### src/rtl/cam_reg_init.sv
// rtl/cam_reg_init.sv - camera register-initialisation sequencer
//
// Walks a fixed (register, value) table after reset and issues one write
// command per entry to the SCCB write master. An entry whose register is
// 0xFF is a settling delay, not a write. A NACKed write is reissued up to
// MAX_RETRY times before the sequencer gives up.
//
// Ports:
//   clk        system clock (40 MHz)
//   resetn     synchronous active-low reset
//   cmd_valid  write command presented to the SCCB master
//   cmd_ready  SCCB master accepts the command
//   cmd_reg    target register address
//   cmd_data   value to write
//   rsp_valid  one-cycle pulse when the SCCB transaction finishes
//   rsp_nack   qualified by rsp_valid, 1 = slave NACKed
//   init_done  sticky, whole table written
//   init_error sticky, an entry ran out of retries
//   cur_index  table index being processed

module cam_reg_init #(
    parameter int NUM_REGS     = 6,
    parameter int DELAY_CYCLES = 40000,
    parameter int MAX_RETRY    = 3
) (
    input  logic       clk,
    input  logic       resetn,
    output logic       cmd_valid,
    input  logic       cmd_ready,
    output logic [7:0] cmd_reg,
    output logic [7:0] cmd_data,
    input  logic       rsp_valid,
    input  logic       rsp_nack,
    output logic       init_done,
    output logic       init_error,
    output logic [7:0] cur_index
);

    // Counter only ever holds DELAY_CYCLES-1 down to 0.
    localparam int DW = (DELAY_CYCLES > 1) ? $clog2(DELAY_CYCLES) : 1;
    localparam int RW = (MAX_RETRY > 0) ? $clog2(MAX_RETRY + 1) : 1;

    localparam logic [DW-1:0] DELAY_LOAD   = DW'(DELAY_CYCLES - 1);
    localparam logic [RW-1:0] RETRY_LIMIT  = RW'(MAX_RETRY);
    localparam logic [7:0]    LAST_INDEX   = 8'(NUM_REGS - 1);
    localparam logic [7:0]    DELAY_MARKER = 8'hFF;

    typedef enum logic [2:0] {
        S_LOAD,
        S_SEND,
        S_WAIT_RSP,
        S_DELAY,
        S_DONE,
        S_ERROR
    } state_t;

    state_t          state_q, state_d;
    logic [7:0]      index_d;
    logic [RW-1:0]   retry_q, retry_d;
    logic [DW-1:0]   delay_q, delay_d;
    logic            valid_d;
    logic [7:0]      reg_d, data_d;
    logic            done_d, error_d;
    logic            advance;
    logic [7:0]      tbl_reg, tbl_data;

    // Initialisation table. Indices past the populated entries read as delay
    // markers so a larger NUM_REGS never issues writes to register 0.
    always_comb begin
        tbl_reg  = DELAY_MARKER;
        tbl_data = 8'h00;
        case (cur_index)
            8'd0: begin tbl_reg = 8'h12; tbl_data = 8'h80; end
            8'd1: begin tbl_reg = 8'hFF; tbl_data = 8'h00; end
            8'd2: begin tbl_reg = 8'h12; tbl_data = 8'h04; end
            8'd3: begin tbl_reg = 8'h11; tbl_data = 8'h01; end
            8'd4: begin tbl_reg = 8'h40; tbl_data = 8'hD0; end
            8'd5: begin tbl_reg = 8'h3A; tbl_data = 8'h04; end
            default: begin end
        endcase
    end

    always_comb begin
        state_d = state_q;
        index_d = cur_index;
        retry_d = retry_q;
        delay_d = delay_q;
        valid_d = cmd_valid;
        reg_d   = cmd_reg;
        data_d  = cmd_data;
        done_d  = init_done;
        error_d = init_error;
        advance = 1'b0;

        case (state_q)
            S_LOAD: begin
                reg_d  = tbl_reg;
                data_d = tbl_data;
                if (tbl_reg == DELAY_MARKER) begin
                    delay_d = DELAY_LOAD;
                    state_d = S_DELAY;
                end else begin
                    valid_d = 1'b1;
                    state_d = S_SEND;
                end
            end
            S_SEND: begin
                if (cmd_valid && cmd_ready) begin
                    valid_d = 1'b0;
                    state_d = S_WAIT_RSP;
                end
            end
            S_WAIT_RSP: begin
                if (rsp_valid) begin
                    if (!rsp_nack) begin
                        retry_d = '0;
                        advance = 1'b1;
                    end else if (retry_q < RETRY_LIMIT) begin
                        retry_d = retry_q + 1'b1;
                        state_d = S_LOAD;
                    end else begin
                        error_d = 1'b1;
                        state_d = S_ERROR;
                    end
                end
            end
            S_DELAY: begin
                if (delay_q == '0) begin
                    advance = 1'b1;
                end else begin
                    delay_d = delay_q - 1'b1;
                end
            end
            S_DONE, S_ERROR: begin end
            default: state_d = S_LOAD;
        endcase

        // Shared by a successful write and an expired delay.
        if (advance) begin
            if (cur_index == LAST_INDEX) begin
                done_d  = 1'b1;
                state_d = S_DONE;
            end else begin
                index_d = cur_index + 8'd1;
                state_d = S_LOAD;
            end
        end
    end

    always_ff @(posedge clk) begin
        if (!resetn) begin
            state_q    <= S_LOAD;
            cur_index  <= 8'd0;
            retry_q    <= '0;
            delay_q    <= '0;
            cmd_valid  <= 1'b0;
            cmd_reg    <= 8'd0;
            cmd_data   <= 8'd0;
            init_done  <= 1'b0;
            init_error <= 1'b0;
        end else begin
            state_q    <= state_d;
            cur_index  <= index_d;
            retry_q    <= retry_d;
            delay_q    <= delay_d;
            cmd_valid  <= valid_d;
            cmd_reg    <= reg_d;
            cmd_data   <= data_d;
            init_done  <= done_d;
            init_error <= error_d;
        end
    end

endmodule

### config.mk
export PLATFORM = asap7
export DESIGN_NAME = cam_reg_init
export DESIGN_NICKNAME = d
export VERILOG_FILES = /design/src/rtl/cam_reg_init.sv
export SDC_FILE = /design/constraint.sdc
export NUM_CORES = 1
export LEC_CHECK = 0
export ABC_AREA = 1
export CAP_MARGIN = 40
export CORE_ASPECT_RATIO = 0.9
export CORE_MARGIN = 1
export CORE_UTILIZATION = 33
export CORNER = BC
export CTS_CLUSTER_DIAMETER = 30
export CTS_CLUSTER_SIZE = 25
export DETAILED_ROUTE_END_ITERATION = 7
export DONT_BUFFER_PORTS = 1
export GPL_ROUTABILITY_DRIVEN = 0
export PLACE_DENSITY = 0.47
export SYNTH_ARGS = -nofsm -noshare
export SYNTH_HDL_FRONTEND = slang
export SYNTH_SLANG_ARGS = --single-unit
### constraint.sdc
# times in ps, capacitances in fF
create_clock -name clk -period 440 [get_ports clk]
set_clock_uncertainty 10 [all_clocks]
set_input_delay 0 -clock clk [delete_from_list [all_inputs] [get_ports clk]]
set_output_delay 0 -clock clk [all_outputs]
set_load 1 [all_outputs]
==> impl_metrics.toml <==
[cts]
post_cts_resized = 0
tritoncts = "done"
clk_root_buffer_cell = "BUFx4"
number_of_setup_buffers_added_after_cts = 0
cts_hold_repair.buffers = 20
h-tree-depth = 2
cts.path.max_buffers = 2
tritoncts_num_sinks = 42
insertion_delay_ps = 43
cts.reportedPaths.clkPinSlew_ps = 19
cts_made_buffers = 5

[timing]
timing.setup.tns_ps = 0
min_period_over_period_pct = 61.2
setup_viol_count_final = 0
max_slew.worst_pin.slew_ps = 99.6
hold_ws_ps = 3.55
finalHoldViolations = 0
final.min_clock_period_ps = 269
fmax_mhz = 3710
max-slew-margin-rel_pct = 68.9
final-max-slew-violation-count = 0
setup_repair_after_global_routing_missed_its_margin = "no"

[pwr]
power_leakage_nw = 27.9
cellPowerDensity_nw_per_um2 = 18300
ir_worst_vdd_mv = 3.19
report.power.total_uw = 815

[routing]
dr.pass1.iters = 3
drt-vias-per-instance = 5.90
drc = 0
routed-via-count = 2530
drtIter0Drc = 28
postRouteAntennaNets = 0
routed_wire_length_per_instance_um = 1.67
wl_m2_um = 350
m4_wirelength_um = 40
m3_wirelength_um = 310
drt-total-wl_um = 718

[yosys]
async_flop_share_pct = 0
synth_cell_type_count = 35
yosysWarnings = 1
yosys.area_share.xor_xnor_pct = 4.25
synth_compound_gate_area_share_pct = 23.3
synth.most_common_cell = "NAND2x1"
synth_top_flop_cell = "DFFHQNx1"
register_bit_total_from_synthesis = 42
syn_avg_cell_area_sq_um = 0.123
synth_comb_area_leader = "simple AND/OR/NAND/NOR gates"
most_numerous_cell_types_in_the_synthesized_netlist = "NAND2x1, INVx1, DFFHQNx1"
yosys.area.top_type_share_pct = 29.5
synth_simple_gate_area_share_pct = 32.5
yosysSeqAreaShare_pct = 29.5
synth_area_leaders = "DFFHQNx1, NAND2x1, AOI21x1"
post_synth_instance_area_sq_um = 41.5
yosys.area.top_type = "DFFHQNx1"
synth-adder-area-share_pct = 0
number_of_instances_in_the_synthesized_netlist = 338

[global_routing]
globalRouteTotalUtil_pct = 5.26
globalRouteOverflowTotal = 0
grt_pass1_wl_um = 1180
grt_max_degree = 25
vias_in_the_first_global_route = 2431

[critical_path]
critPathMaxFanout = 11
crit_arrival_ps = 294
worstPathBufferInverterCount = 3
worst_setup_start_kind = "flip-flop"
critPathRequiredTime_ps = 465
cpLargestDelayFamily = "buffers and inverters"
critical_path_class = "flip-flop to flip-flop"
cpMaxStageDelayCell = "DFFHQNx1"
crit_path_largest_cell_delay_ps = 55
critical_path.endpoint_type = "flip-flop"
critical_path.cell_chain = "INVx2, AND3x1, INVx2, AOI21x1, AOI21x1, BUFx6f, AND2x4, NOR2x2"

[die]
starting_utilization_of_the_core_area_pct = 33.5
core_area_sq_um = 124
std_cell_rows = 39
die-height_um = 12.6
die_w_um = 13.8
num_io_pins = 32
fp.dieArea_sq_um = 175

[cells_and_area]
final_core_utilization_pct = 35.9
layout.nets = 356
flow.area_growth_from_synthesis_pct = 7.23
filler_cell_count = 642
largest_reg_flops = 16
multi_input_area_sq_um = 24.9
stdcell_area_sq_um = 44.5
fraction_of_final_layout_cells_sized_beyond_drive_strength_1_pct = 27.6
number_of_inserted_diodes = 0
seq_area_sq_um = 12.2

[min_path]
timing.hold.worst.class = "input pin to flip-flop"

[run]
drv_cap = 0

[placed_design]
dpl.hpwl_um = 542
postPlaceCellArea_sq_um = 42.4
io_buffer_count = 0

[run_status]
run_status = "completed"
-- placed cells by master, fill, tap and decap left out, types with 3 or more instances in the layout --
master	count
AND2x2	12
AND2x4	3
AND3x1	3
AO21x1	13
AOI21x1	34
AOI221x1	3
BUFx2	22
BUFx4	5
DFFHQNx1	42
INVx1	46
INVx2	3
NAND2x1	49
NAND2x2	7
NAND3x1	4
NOR2x1	26
NOR2x2	14
NOR3x1	3
OA211x2	3
OA21x2	4
OAI21x1	25
OR2x2	3
TIELOx1	3
XOR2x2	10
-- worst register-to-register path, stage delays in order (launching register included) --
cell      delay [ps]
DFFHQNx1          55
INVx2             18
AND3x1            49
INVx2             37
AOI21x1           20
AOI21x1           25
BUFx6f            26
AND2x4            17
NOR2x2             6
-- report_power, final --
part	internal [mW]	switching (mW)	total (mW)
sequential	0.202	0.0325	0.234
combinational	0.193	0.307	0.500
clock	0.0332	0.0474	0.0806
-- logic make-up after synthesis --
logic type / after synthesis
AO/OA/AOI/OAI: 84
XOR/XNOR: 11
buffers and inverters: 71
flip-flops: 42
other: 1
AND/OR/NAND/NOR: 129
-- stage by stage --
step,setup slack (ps),instances
after global placement,162,400
after detailed placement,167,402
after CTS,170,429
final,171,429
after floorplan,235,340
after global routing,160,429
-- final cells by class --
type                       instances  share of cell area, %
clock buffer                       7                   1.47
inverter                          53                   5.73
multi-input combinational        224                   56.0
sequential                        42                   27.5
tap                               78                   5.11
tie                                3                  0.295
timing repair buffer              22                   3.93
-- routing by layer --
layer / share of wire (%) / track usage [%]
M5: 2.4 / 1.44
M6: 0 / 0
M7: 0 / 0
M4: 5.6 / 1.97
M3: 43 / 9.24
M2: 49 / 13.3
-- worst paths after layout --
path	start	to	slack, ps	depth (start not counted)
max reg2reg	state_q[0]	delay_q[12]	171	8
max	state_q[0]	delay_q[12]	171	8
min reg2reg	init_done	init_done	27	1
min	rsp_valid	state_q[2]	4	8
(Power assumes the default switching activity.)
